[config.mk]
export PLATFORM = asap7
export DESIGN_NAME = sequence_player
export DESIGN_NICKNAME = d
export VERILOG_FILES = /design/src/rtl/sequence_player.sv
export SDC_FILE = /design/constraint.sdc
export NUM_CORES = 1
export LEC_CHECK = 0
export BUFFER_PORTS_ARGS = -buffer_cell BUFx2_ASAP7_75t_R
export CAP_MARGIN = 20
export CORE_ASPECT_RATIO = 1.75
export CORE_MARGIN = 1
export CORE_UTILIZATION = 60
export CORNER = WC
export DETAILED_ROUTE_END_ITERATION = 8
export GPL_ROUTABILITY_DRIVEN = 0
export PLACE_DENSITY = 0.88
export SYNTH_ARGS = -nofsm -noshare
export SYNTH_HDL_FRONTEND = slang
export SYNTH_SLANG_ARGS = --single-unit
[constraint.sdc]
# times in ps, capacitances in fF
create_clock -name clk -period 1380 [get_ports clk]
set_input_delay 69 -clock clk [delete_from_list [all_inputs] [get_ports clk]]
set_output_delay 69 -clock clk [all_outputs]
set_load 1 [all_outputs]
[src/rtl/sequence_player.sv]
`default_nettype none
// +-----------------------------------------------------------------------------+
// | sequence_player: plays stored Simon colours from sequence_rom onto the LEDs |
// | Rev 1.0                                                                     |
// +-----------------------------------------------------------------------------+
module sequence_player #(
  parameter int DEPTH      = 10,
  parameter int AW         = 4,
  parameter int DW         = 2,
  parameter int ON_CYCLES  = 4,
  parameter int OFF_CYCLES = 2,
  parameter int CW         = 16
) (
  input  logic                 clk,
  input  logic                 rst_n,
  input  logic                 start,
  input  logic                 abort,
  input  logic [AW-1:0]        len,
  output logic [AW-1:0]        rd_addr,
  input  logic [DW-1:0]        rd_data,
  output logic [(2**DW)-1:0]   led_onehot,
  output logic                 busy,
  output logic                 done
);

  localparam int            LW         = 2**DW;
  localparam logic [AW-1:0] C_DEPTH    = AW'(DEPTH);
  localparam logic [AW-1:0] C_ONE_A    = AW'(1);
  localparam logic [CW-1:0] C_ON_LAST  = CW'(ON_CYCLES - 1);
  localparam logic [CW-1:0] C_OFF_LAST = CW'(OFF_CYCLES - 1);
  localparam logic [LW-1:0] C_LED_ONE  = LW'(1);

  typedef enum logic [2:0] {
    S_IDLE  = 3'd0,
    S_FETCH = 3'd1,
    S_LOAD  = 3'd2,
    S_SHOW  = 3'd3,
    S_GAP   = 3'd4,
    S_DONE  = 3'd5
  } state_t;

  state_t        r_state;
  logic [AW-1:0] r_len_q;
  logic [AW-1:0] r_idx;
  logic [AW-1:0] r_rd_addr;
  logic [CW-1:0] r_cnt;
  logic [LW-1:0] r_led;
  logic          r_busy;
  logic          r_done;
  logic [AW-1:0] w_len_clamped;

  assign w_len_clamped = (len > C_DEPTH) ? C_DEPTH : len;

  always_ff @(posedge clk or negedge rst_n) begin
    if (!rst_n) begin
      r_state   <= S_IDLE;
      r_len_q   <= '0;
      r_idx     <= '0;
      r_rd_addr <= '0;
      r_cnt     <= '0;
      r_led     <= '0;
      r_busy    <= 1'b0;
      r_done    <= 1'b0;
    end else begin
      r_done <= 1'b0;
      // abort also blocks a simultaneous start while idle
      if (abort) begin
        r_state <= S_IDLE;
        r_led   <= '0;
        r_busy  <= 1'b0;
        r_cnt   <= '0;
      end else begin
        case (r_state)
          S_IDLE: begin
            if (start) begin
              r_len_q <= w_len_clamped;
              if (w_len_clamped == '0) begin
                r_state <= S_DONE;
                r_done  <= 1'b1;
              end else begin
                r_idx     <= '0;
                r_rd_addr <= '0;
                r_busy    <= 1'b1;
                r_state   <= S_FETCH;
              end
            end
          end
          S_FETCH: r_state <= S_LOAD;
          S_LOAD: begin
            r_led   <= C_LED_ONE << rd_data;
            r_cnt   <= '0;
            r_state <= S_SHOW;
          end
          S_SHOW: begin
            if (r_cnt == C_ON_LAST) begin
              r_led   <= '0;
              r_cnt   <= '0;
              r_state <= S_GAP;
            end else begin
              r_cnt <= r_cnt + CW'(1);
            end
          end
          S_GAP: begin
            if (r_cnt == C_OFF_LAST) begin
              r_cnt <= '0;
              if (r_idx == r_len_q - C_ONE_A) begin
                r_state <= S_DONE;
                r_done  <= 1'b1;
                r_busy  <= 1'b0;
              end else begin
                r_idx     <= r_idx + C_ONE_A;
                r_rd_addr <= r_idx + C_ONE_A;
                r_state   <= S_FETCH;
              end
            end else begin
              r_cnt <= r_cnt + CW'(1);
            end
          end
          S_DONE:  r_state <= S_IDLE;
          default: r_state <= S_IDLE;
        endcase
      end
    end
  end

  assign rd_addr    = r_rd_addr;
  assign led_onehot = r_led;
  assign busy       = r_busy;
  assign done       = r_done;

endmodule
`default_nettype wire
# Word level (Yosys, flattened, before mapping)
# Cells that the tools add are included.
dict set report classes {
  n_bitwise 1
  multipliers 0
  div 0
  shifts 1
  magnitude_cmp 1
  n_addsub 3
  mux 32
  n_eq_ne 16
  reduce_logical 11
}
# cell count
set op_table {}
lappend op_table {{$mux 16} 3}
lappend op_table {{$pmux 16 s3} 1}
lappend op_table {{$mux 4} 7}
lappend op_table {{$mux 3} 6}
lappend op_table {{$add 16x1->16 const B} 1}
lappend op_table {{$eq 16x1->1 const B} 1}
lappend op_table {{$eq 16x2->1 const B} 1}
lappend op_table {{$pmux 4 s2} 2}
lappend op_table {{$ne 3x3->1 const B} 5}
lappend op_table {{$pmux 3 s5} 1}
lappend op_table {{$mux 1} 10}
lappend op_table {{$ne 2x2->1 const B} 4}
lappend op_table {{$eq 3x2->1 const B} 2}
lappend op_table {{$reduce_and 3->1} 2}
lappend op_table {{$reduce_and 6->1} 1}
lappend op_table {{$reduce_bool 3->1} 2}
lappend op_table {{$reduce_and 5->1} 1}
lappend op_table {{$add 4x1->4 const B} 1}
lappend op_table {{$eq 4x4->1} 1}
lappend op_table {{$gt 4x4->1 const B} 1}
lappend op_table {{$logic_not 4->1} 1}
lappend op_table {{$pmux 1 s2} 2}
lappend op_table {{$reduce_bool 4->1} 1}
lappend op_table {{$shl 1x2->4 const A} 1}
lappend op_table {{other kinds (7)} 7}
dict set report word_totals {
  output_inout_bits 10
  mem_bits_rw 0
  latch_bits 0
  regBits 33
  inputBits 10
  memories 0
  mem_bits_ro 0
}

# Depth between registers and ports, before layout
# Gate-level depths: netlist of the first run.
dict set report depth {
  depth_word 7
  ltp_mapped 8
  mapped_depth_nobuf 6
}

# Least setup slack after synthesis of the first run
# OpenSTA, ideal clock, no wires.
dict set report synth_timing {
  path_type {register to register}
  from {register r_state[1]}
  to {register r_cnt[14]}
  t_arrival_ps 439.1
  path_slack_ps 907.1
  n_path_buf 2
  synth_period_minus_slack_ps 472.9
  stages_incl_launch_ff 9
  path_cell_list {DFFASRHQNx1 > NAND2x2 > OR2x4 > BUFx6f > AO211x2 > BUFx3 > OR3x1 > XOR2x2 > AND2x2}
}
dict set report synth_between {
  elab_chain_cells 3
}
# element line
set synth_rtl {}
lappend synth_rtl {{from (decl)} 42} ;# state_t r_state;
lappend synth_rtl {{from (signal assigned)} 56} ;# r_state <= S_IDLE;
lappend synth_rtl {{from (signal assigned)} 68} ;# r_state <= S_IDLE;
lappend synth_rtl {{from (signal assigned)} 78} ;# r_state <= S_DONE;
lappend synth_rtl {{$eq 3x3->1 / $eq 3x2->1 (equally long branches)} 73} ;# case (r_state)
lappend synth_rtl {{$pmux 16 s3} 73}
lappend synth_rtl {{$mux 16} 67} ;# if (abort) begin
lappend synth_rtl {{to (signal assigned)} 100} ;# r_cnt <= r_cnt + CW'(1);
lappend synth_rtl {{to (signal assigned)} 116} ;# r_cnt <= r_cnt + CW'(1);
lappend synth_rtl {{to (decl)} 46} ;# logic [CW-1:0] r_cnt;
# Parallel ways exist; a longest one is shown, timed or not.
# A chain may end at the register's enable or synchronous reset.

==> results_dict.tcl, run 1 <==
set metrics [dict create \
    status "complete, no violations" \
    sw_frac_of_total_pct 38.86 \
    seq_area_um2 12.51 \
    track_usage_pct 7.722 \
    globalRoutem4Util_pct 1.942 \
    area_growth_pct 15.12 \
    clock-root-buffer "BUFx2" \
    rsz0062_at_grt "false" \
    fp-row-count 34 \
    globalRouteOverflowTotal 0 \
    synth_area_um2 29.51 \
    postCtsResizedCells 0 \
    ctsHoldBuffers 0 \
    utilization_pct 70.65 \
    slew_violations 0 \
    crit_required_ps 1434 \
    syn_inst 203 \
    slew_headroom_pct 33.40 \
    ys_ff_latch 33 \
    path_cells "XNOR2x1 -> OR4x1 -> OA211x2 -> OR3x1 -> NAND3x2 -> AO221x2" \
    switchingPower_w 0.00002470 \
    place_ws_ps 884.4 \
    max_slew.worst_pin.slew_ps 213.1 \
    p_leak_nw 342.5 \
    final.min_clock_period_ps 498.6 \
    top_usage_layer "M3" \
    synth_top_area_share_pct 42.39 \
    irDropWorstVdd_mv 0.9048 \
    ys_seq_area_share_pct 42.39 \
    critical_path_class "reg -> reg" \
    path_clk_slew_ps 45 \
    fmax_mhz 2006 \
    power_w 0.00006355 \
    use_m3_pct 18.45 \
    yosys.area.top_type "DFFASRHQNx1" \
    core_um2 48.08 \
    fin_skew_ps 6.774 \
    crit_path_max_incr_delay_ps 118 \
    port_buffers 19 \
    via_per_inst 6.227 \
    fin_crit_sh_pct 36.13 \
    fp.dieArea_um2 82.33 \
    timing.rr.end "rd_addr[3]" \
    htreeDepth 2 \
    hold_viol 0 \
    cp-startpoint "rd_addr[3]" \
    rr_startpoint "rd_addr[3]" \
    die_y_um 11.28 \
    clockBufferDepth 2 \
    place_hpwl_um 372.8 \
    drv_cap 0 \
    p_int_w 0.00003851 \
    r2r_cells 6 \
    pwr-share-clk_pct 19.1 \
    fin_ws_ps 881.4 \
    cp-start-kind "flop" \
    hold_slack_ps 23.28 \
    drt_first_pass_iters 4 \
    drive_gt1_share_pct 29.64 \
    ys_types 37 \
    vias 1999 \
    tritoncts "built" \
    multi_input_area_um2 15.12 \
    drtIter0Drc 41 \
    drc 0 \
    grt_pass1_wl_um 795 \
    synth_area_per_cell_um2 0.1454 \
    totalWireLength_um 477 \
    ant_nets 0 \
    wl_per_cell_um 1.486 \
    tns_ps 0 \
    setup_viol 0 \
    slowest_stage "DFFASRHQNx1" \
    min_path_type "in -> reg" \
    grt_pass1_vias 1863 \
    final_nets 264 \
    p_per_area_mw_per_mm2 1871 \
    grt_max_degree 34 \
    clk_latency_ps 75 \
    cp-end-kind "flop" \
    dieWidth_um 7.301 \
    diodes 0 \
    crit_fanout 8 \
    cts_made_buffers 5 \
    initial_utilization_pct 61.37 \
    reg2reg_slack_ps 881 \
    arrival_ps 553 \
    grt_use_m2_pct 13.32 \
    fillers 249 \
    cts_sinks 33 \
    yosysWarnings 1 \
    cp-endpoint "rd_addr[3]" \
    p_comb_share_pct 43.7 \
    power.share.sequential_pct 37.3 \
    postCtsSetupRepairBufs 0 \
    yosys-top-cells-area "DFFASRHQNx1 (42%), OAI21x1 (4.7%), AND3x1 (4.4%), XOR2x2 (4.3%), OR3x1 (3.9%)" \
    ioPinCount 20 \
]
[power groups by stage]
| stage | Clock [W] | Sequential, W | Combinational [W] |
|---|---|---|---|
| detailed placement | 0 | 0.0000242 | 0.0000277 |
| global placement | 0 | 0.0000241 | 0.0000275 |
| finish | 0.0000121 | 0.0000237 | 0.0000277 |
| global route | 0.0000130 | 0.0000240 | 0.0000292 |
| floorplan | 0 | 0.0000237 | 0.0000248 |
| CTS | 0.0000123 | 0.0000237 | 0.0000278 |
[critical path: cells and delay by family, from the launching register on]
kind                      cells  cell delay, ps
and+or+nand+nor               3             194
DFF                           1             118
AOI/OAI and AO/OA             2             111
xor gates and xnor gates      1              54
[cells by family (layout without fill, tap and decap cells)]
logic type	count (synthesis)	after routing	share of synthesized area [%]
AO/OA/AOI/OAI	45	45	17.44
XOR/XNOR	11	11	6.028
buffers and inverters	29	47	6.225
flip-flops	33	33	42.39
other	1	33	0.1482
AND/OR/NAND/NOR	84	84	27.77
[Yosys cell counts (all sizes together)]
cell type and count:
AND4 6, BUF 7, OR4 6, AND2 12, OAI21 12, NOR2 8, AND3 15, DFFASRHQN 33
XNOR2 3, AO221 2, OA211 3, OR5 5, AO21 12, XOR2 8, AOI211 2, NAND3 2
AOI21 2, TIEHI 1, OAI22 2, OA21 9, AO211 1, NAND2 8, OR2 6, INV 22
AND5 2, OR3 14
[worst min-delay path by stage]
| stage | start | endpoint | slack (ps) | depth (start not counted) |
|---|---|---|---|---|
| 5_1_grt | abort | r_state[2] | 22 | 2 |
| 6_report | abort | r_state[2] | 23 | 2 |
| 3_3_place_gp | led_onehot[0] | led_onehot[0] | 82 | 1 |
| 4_1_cts | abort | r_state[2] | 21 | 2 |
| 3_5_place_dp | led_onehot[2] | led_onehot[2] | 84 | 1 |
| 2_1_floorplan | rst_n | busy | 41 | 0 |
[layer usage]
metal	vias to the layer above	wire length (um)	part of all wire [%]
M1	775	-	-
M2	1110	136	29
M3	92	291	61
M4	22	30	6.3
M5	0	18	3.8
M6	0	0	0
M7	-	0	0
[per-stage QoR]
stage          area (um2)  instances
2_1_floorplan       30.91        235
3_3_place_gp        33.40        315
3_5_place_dp        33.40        315
4_1_cts             33.97        321
5_1_grt             33.97        321
6_report            33.97        321
[final cells by class]
type | count | share of cell area [%]
Multi-Input combinational cell | 140 | 44.51
Clock buffer | 6 | 1.674
Tap cell | 68 | 5.837
Tie cell | 33 | 4.249
Timing Repair Buffer | 19 | 4.077
Sequential cell | 33 | 36.82
Inverter | 22 | 2.833
[layout by cell type, fill, tap and decap left out, drive strengths merged, types with 8 or more instances in the layout]
cell / count
BUF: 25
AO21: 12
OAI21: 12
DFFASRHQN: 33
OA21: 9
AND2: 12
NOR2: 8
AND3: 15
XOR2: 8
NAND2: 8
INV: 22
OR3: 14
TIEHI: 33
[flip-flops by register name, summed over array words and instances, names as in the netlist]
name / cells
busy: 1
done: 1
led_onehot: 4
r_cnt: 16
r_len_q: 4
r_state: 3
rd_addr: 4
Power figures use the tool's default switching activity.
==> inputs of run 2 (changes only) <==
--- a/config.mk
+++ b/config.mk
@@ -5,15 +5,16 @@
 export SDC_FILE = /design/constraint.sdc
 export NUM_CORES = 1
 export LEC_CHECK = 0
+export ABC_AREA = 1
 export BUFFER_PORTS_ARGS = -buffer_cell BUFx2_ASAP7_75t_R
 export CAP_MARGIN = 20
 export CORE_ASPECT_RATIO = 1.75
 export CORE_MARGIN = 1
-export CORE_UTILIZATION = 60
+export CORE_UTILIZATION = 55
 export CORNER = WC
 export DETAILED_ROUTE_END_ITERATION = 8
 export GPL_ROUTABILITY_DRIVEN = 0
-export PLACE_DENSITY = 0.88
+export PLACE_DENSITY = 0.84
 export SYNTH_ARGS = -nofsm -noshare
 export SYNTH_HDL_FRONTEND = slang
 export SYNTH_SLANG_ARGS = --single-unit
==> constraint.sdc (replaced) <==
# times in ps, capacitances in fF
create_clock -name clk -period 430 [get_ports clk]
set_input_delay 21.5 -clock clk [delete_from_list [all_inputs] [get_ports clk]]
set_output_delay 21.5 -clock clk [all_outputs]
set_load 1 [all_outputs]
==> run 2 against run 1 <==
Routed wire length rose by 43%. Clock power rose to 5.0 times the previous value. Sequential share of layout area fell by 9.5 points. Maximum frequency rose by 19%. Critical path depth rose by 2. Sequential power rose to 3.4 times the previous value. Worst setup slack got worse by 870 ps. Global-route usage rose by 1.0 points. Non-clock buffer count rose by 38. Combinational power rose to 5.5 times the previous value. Critical endpoint is now done. Clock skew fell by 1.6 ps. Via count rose by 31%.
==> results_dict.tcl, run 2 <==
set metrics [dict create \
    status "complete, no violations" \
    path_buf_inv 2 \
    fmax_mhz 2390 \
    synth_area_per_cell_um2 0.1274 \
    synthFlopType "DFFASRHQNx1" \
    yosysWarnings 1 \
    critical-path-top-delay-family "flip-flops" \
    synth_area_um2 37.44 \
    ys_seq_area_share_pct 33.41 \
    hold_slack_ps 3.946 \
    p_comb_share_pct 52.3 \
    layout_common_cells "BUFx2 (53), NOR2x1 (42), INVx1 (39)" \
    drtIter0Drc 31 \
    drive_gt1_share_pct 30.73 \
    hold_viol 0 \
    grt_pass1_vias 2678 \
    slew_violations 0 \
    largest_register "r_cnt" \
    dieWidth_um 8.237 \
    async_flop_share_pct 100.0 \
    grt_pass1_wl_um 1175 \
    htreeDepth 2 \
    place_hpwl_um 548.3 \
    drc 0 \
    critical_path_class "reg -> reg" \
    via_per_inst 5.640 \
    r2r_cells 8 \
    reg2reg_slack_ps 12 \
    syn_inst 294 \
    ioPinCount 20 \
    switchingPower_w 0.0001312 \
    ant_nets 0 \
    pwr-share-clk_pct 20.6 \
    holdCritStartpoint "len[3]" \
    fillers 369 \
    final.min_clock_period_ps 418.5 \
    rr_startpoint "r_len_q[1]" \
    initial_utilization_pct 55.83 \
    cts_made_buffers 5 \
    yosys-top-cells-area "DFFASRHQNx1 (33%), NOR2x1 (9.8%), OAI21x1 (8.4%), NAND2x1 (7.7%), INVx1 (4.6%)" \
    clockBufferDepth 2 \
    vias 2617 \
    crit_required_ps 482 \
    path_depth 8 \
    clk_latency_ps 80 \
    path_clk_slew_ps 30 \
    cts_sinks 33 \
    p_per_area_mw_per_mm2 6415 \
    ys_ff_latch 33 \
    crit_path_max_incr_delay_ps 130 \
    irDropWorstVdd_mv 1.817 \
    arrival_ps 470 \
    tritoncts "built" \
    wl_per_cell_um 1.474 \
    diodes 0 \
    p_leak_nw 496.0 \
    track_usage_pct 8.721 \
    hold_depth 4 \
    power.share.sequential_pct 27.2 \
    area_growth_pct 22.16 \
    synth.most_common_cell "NOR2x1" \
    rsz0062_at_grt "false" \
    drv_cap 0 \
    cp-startpoint "r_len_q[1]" \
    largest_reg_flops 16 \
    ys_types 30 \
    drt_first_pass_iters 2 \
    fin_skew_ps 5.144 \
    setup_viol 0 \
    port_buffers 19 \
    tns_ps 0 \
    p_int_w 0.0001617 \
    grt_max_degree 34 \
    crit_fanout 5 \
    clock-root-buffer "BUFx4" \
    totalWireLength_um 684 \
    synth_common_cells "NOR2x1 (42), INVx1 (39), DFFASRHQNx1 (33), NAND2x1 (33), OAI21x1 (27)" \
    fin_crit_sh_pct 97.32 \
    max_slew.worst_pin.slew_ps 222.9 \
    final_nets 393 \
    slowest_stage "DFFASRHQNx1" \
    yosys.area.top_type "DFFASRHQNx1" \
    die_y_um 12.92 \
    fp-row-count 40 \
    cp-end-kind "flop" \
    cp-start-kind "flop" \
    utilization_pct 68.20 \
    sw_frac_of_total_pct 44.71 \
    min_path_type "in -> reg" \
    core_um2 67.07 \
    fp.dieArea_um2 106.4 \
    slew_headroom_pct 30.35 \
    globalRouteOverflowTotal 0 \
    final_common_cell "BUFx2" \
    path_cells "BUFx3 -> XOR2x2 -> NAND2x1 -> NAND2x1 -> OAI21x1 -> BUFx3 -> OR3x1 -> AOI21x1" \
    synth_top_area_share_pct 33.41 \
]
==> run 2: kinds of logic after synthesis <==
| group | Yosys count | synth area share [%] |
|---|---|---|
| and+or+nand+nor | 129 | 33.96 |
| DFF | 33 | 33.41 |
| xor gates and xnor gates | 15 | 6.425 |
| buffers and inverters | 53 | 7.632 |
| AOI/OAI and AO/OA | 63 | 18.46 |
| other | 1 | 0.1168 |
==> run 2: power groups by stage <==
| stage | Clock [W] | Sequential, W | Combinational [W] |
|---|---|---|---|
| 6_report | 0.0000604 | 0.0000797 | 0.000153 |
| 5_1_grt | 0.0000633 | 0.0000805 | 0.000162 |
| 4_1_cts | 0.0000609 | 0.0000799 | 0.000149 |
| 3_5_place_dp | 0 | 0.0000812 | 0.000148 |
| 3_3_place_gp | 0 | 0.0000807 | 0.000146 |
| 2_1_floorplan | 0 | 0.0000751 | 0.000126 |
==> run 2: layout make-up <==
cell class                 count  area [um2]  area share [%]
multi-input combinational    207       22.03           48.17
sequential                    33       12.51           27.35
timing repair buffer          57       4.214           9.213
tap                           80       2.333           5.100
inverter                      46       2.143           4.686
tie                           33       1.443           3.156
clock buffer                   8       1.064           2.327
==> run 2: per-stage QoR <==
step | power [W] | setup WS, ps | cell area, um2 | cells
after global placement | 0.0002270 | 16.41 | 43.83 | 445
final | 0.0002934 | 11.52 | 45.74 | 464
after global routing | 0.0003054 | 0.7266 | 45.74 | 464
after floorplan | 0.0002015 | 18.99 | 38.84 | 326
after detailed placement | 0.0002289 | 9.869 | 43.83 | 445
after CTS | 0.0002900 | 10.36 | 45.48 | 461
==> run 2: path summary, 6_finish.rpt <==
check | to
max in group asynchronous | led_onehot[1]
max | done
min in group asynchronous | r_cnt[11]
min | r_len_q[3]
min reg2reg | led_onehot[2]
max reg2reg | done
==> run 2: layer usage <==
metal	wire [um]	GRT usage (%)	vias to the layer above
M7	0	0	-
M2	212	15.12	1447
M4	32	1.647	20
M5	21	3.250	0
M3	418	21.74	78
M6	0	0	0
M1	-	-	1072
==> run 2: worst min-delay path, delay by kind of cell <==
kind	cells	cell delay, ps
and+or+nand+nor	1	33
buffers and inverters	2	41
AOI/OAI and AO/OA	1	12
==> run 2: timing repair <==
action | 4_1_cts | 5_1_grt
setup endpoints to repair | 0 | 4
hold endpoints to repair | 40 | 0
setup buffers | 0 | 3
gates resized for setup | 0 | 1
hold buffers | 8 | 0
==> inputs of run 3 (changes only) <==
--- a/config.mk
+++ b/config.mk
@@ -5,12 +5,11 @@
 export SDC_FILE = /design/constraint.sdc
 export NUM_CORES = 1
 export LEC_CHECK = 0
-export ABC_AREA = 1
 export BUFFER_PORTS_ARGS = -buffer_cell BUFx2_ASAP7_75t_R
 export CAP_MARGIN = 20
 export CORE_ASPECT_RATIO = 1.75
 export CORE_MARGIN = 1
-export CORE_UTILIZATION = 55
+export CORE_UTILIZATION = 54
 export CORNER = WC
 export DETAILED_ROUTE_END_ITERATION = 8
 export GPL_ROUTABILITY_DRIVEN = 0
==> run 3 against run 2 <==
The run now ends with setup timing unresolved. Utilization increased by 7.9 points. Worst setup slack got worse by 27 ps. Combinational power decreased by 20%. Count of clock-buffer cells in the layout decreased by 1. Total power decreased by 21%. Sequential power decreased by 12%. Global-route usage decreased by 0.47 points. Critical path type unchanged. Highest routed layer unchanged.
==> results_dict.tcl, run 3 (synthesized netlist as in run 1, its figures left out) <==
set metrics [dict create \
    min_path_type "in -> async" \
    grt_pass1_vias 2297 \
    slowest_stage "DFFASRHQNx1" \
    final.min_clock_period_ps 445.8 \
    use_m3_pct 21.18 \
    reg2reg_slack_ps -16 \
    core_um2 52.56 \
    fin_crit_sh_pct 103.7 \
    drtIter0Drc 31 \
    drv_cap 0 \
    ant_nets 0 \
    drive_gt1_share_pct 45.94 \
    power.share.sequential_pct 30.4 \
    critical-path-top-delay-family "simple AND/OR/NAND/NOR gates" \
    p_per_area_mw_per_mm2 5810 \
    top_usage_layer "M3" \
    rsz0062_at_grt "true" \
    globalRoutem4Util_pct 2.023 \
    fillers 254 \
    grt_use_m2_pct 13.74 \
    irDropWorstVdd_mv 4.626 \
    grt_pass1_wl_um 971 \
    place_ws_ps -38.69 \
    die_y_um 11.78 \
    fin_skew_ps 7.762 \
    port_buffers 19 \
    p_leak_nw 466.8 \
    cts_sinks 33 \
    wl_per_cell_um 1.474 \
    violations "setup timing" \
    largest_register "r_cnt" \
    track_usage_pct 8.246 \
    clockBufferDepth 2 \
    p_comb_share_pct 52.6 \
    vias 2275 \
    fp-row-count 35 \
    path_cells "XNOR2x1 -> OR4x1 -> OA211x2 -> OR3x2 -> BUFx3 -> AND4x1 -> OAI22x1" \
    slew_headroom_pct 30.45 \
    critical_path_class "reg -> reg" \
    m2Wirelength_um 168 \
    globalRouteOverflowTotal 0 \
    cp-end-kind "flop" \
    sw_frac_of_total_pct 38.34 \
    layout_common_cells "BUFx2 (82), DFFASRHQNx1 (33), TIEHIx1 (33)" \
    area_growth_pct 35.52 \
    totalWireLength_um 575 \
    fmax_mhz 2243 \
    slew_violations 0 \
    place_hpwl_um 438.2 \
    r2r_cells 7 \
    largest_reg_flops 16 \
    fin_ws_ps -15.80 \
    hold_viol 0 \
    fp.dieArea_um2 89.38 \
    setup_viol 7 \
    pwr-share-clk_pct 17.0 \
    final_nets 330 \
    diodes 0 \
    clk_latency_ps 77 \
    tns_ps -82.79 \
    cts_made_buffers 5 \
    arrival_ps 500 \
    grt_max_degree 34 \
    initial_utilization_pct 56.14 \
    crit_required_ps 484 \
    wl_m3_um 357 \
    timing.rr.end "rd_addr[2]" \
    crit_fanout 5 \
    path_clk_slew_ps 49 \
    final_common_cell "BUFx2" \
    tritoncts "built" \
    htreeDepth 2 \
    max_slew.worst_pin.slew_ps 222.6 \
    switchingPower_w 0.00008908 \
    drt_first_pass_iters 3 \
    crit_path_max_incr_delay_ps 113 \
    drc 0 \
    rr_startpoint "rd_addr[3]" \
    status "finished with violations" \
    ioPinCount 20 \
    path_buf_inv 1 \
    p_int_w 0.0001428 \
    via_per_inst 5.833 \
    clock-root-buffer "BUFx2" \
    cp-start-kind "flop" \
    dr_wl_m4_um 32 \
    dieWidth_um 7.588 \
]
## run 3: changes by cell type in the layout (fill, tap and decap cells not counted), sizes merged, moves of 4 or more
| cell | before | now |
|---|---|---|
| AO21 | 17 | 12 |
| AOI21 | 11 | 2 |
| BUF | 65 | 92 |
| INV | 46 | 22 |
| NAND2 | 40 | 8 |
| NAND3 | 6 | 2 |
| NOR2 | 43 | 8 |
| OA21 | 5 | 9 |
| OAI21 | 27 | 12 |
| OR2 | 0 | 6 |
| OR3 | 4 | 14 |
| OR4 | 1 | 6 |
| OR5 | 0 | 5 |
| XNOR2 | 7 | 3 |
## run 3: area by class of cell
cell class | count | area, um2 | area share, %
Tie cell | 33 | 1.443 | 3.609
Clock buffer | 7 | 0.6124 | 1.531
Inverter | 22 | 0.9769 | 2.443
Tap cell | 70 | 2.041 | 5.104
Timing Repair Buffer | 85 | 6.619 | 16.55
Multi-Input combinational cell | 140 | 15.79 | 39.48
Sequential cell | 33 | 12.51 | 31.28
## run 3: power groups by stage
stage	sequential [W]	combinational [W]	clock, W
final	0.0000705	0.000122	0.0000395
after global routing	0.0000715	0.000127	0.0000420
after CTS	0.0000707	0.000118	0.0000392
after detailed placement	0.0000721	0.000114	0
after global placement	0.0000717	0.000112	0
after floorplan	0.0000759	0.0000804	0
## run 3: worst max-delay path by stage
| stage | depth (start not counted) | to | start | slack (ps) |
|---|---|---|---|---|
| floorplan | 7 | rd_addr[3] | rd_addr[3] | -31 |
| global placement | 7 | rd_addr[2] | rd_addr[3] | -30 |
| detailed placement | 7 | rd_addr[2] | rd_addr[3] | -39 |
| CTS | 7 | rd_addr[2] | rd_addr[3] | -18 |
| global route | 7 | rd_addr[2] | rd_addr[3] | -25 |
| finish | 7 | rd_addr[2] | rd_addr[3] | -16 |
## run 3: timing repair
action,4_1_cts,5_1_grt
endpoints found under the setup margin,14,21
endpoints found under the hold margin,42,3
hold buffers,8,2
resized for setup,5,14
cloned,1,0
pin swaps,7,14
setup buffers,6,3
## run 3: metrics by stage
stage | util, % | hold WS (ps) | instances | cell area [um2] | total power (W)
CTS | 73.98 | 2.928 | 385 | 38.88 | 0.0002278
floorplan | - | -6.748 | 235 | 31.19 | 0.0001563
global route | 76.09 | 3.122 | 390 | 39.99 | 0.0002409
global placement | 70.49 | 69.13 | 363 | 37.05 | 0.0001840
detailed placement | 70.49 | 69.15 | 363 | 37.05 | 0.0001857
finish | 76.09 | 0.1067 | 390 | 39.99 | 0.0002324
## run 3: per-layer routing
metal	vias up	part of all wire, %
M1	908	-
M2	1253	29
M3	95	62
M4	19	5.6
M5	0	3.0
M6	0	0
M7	-	0
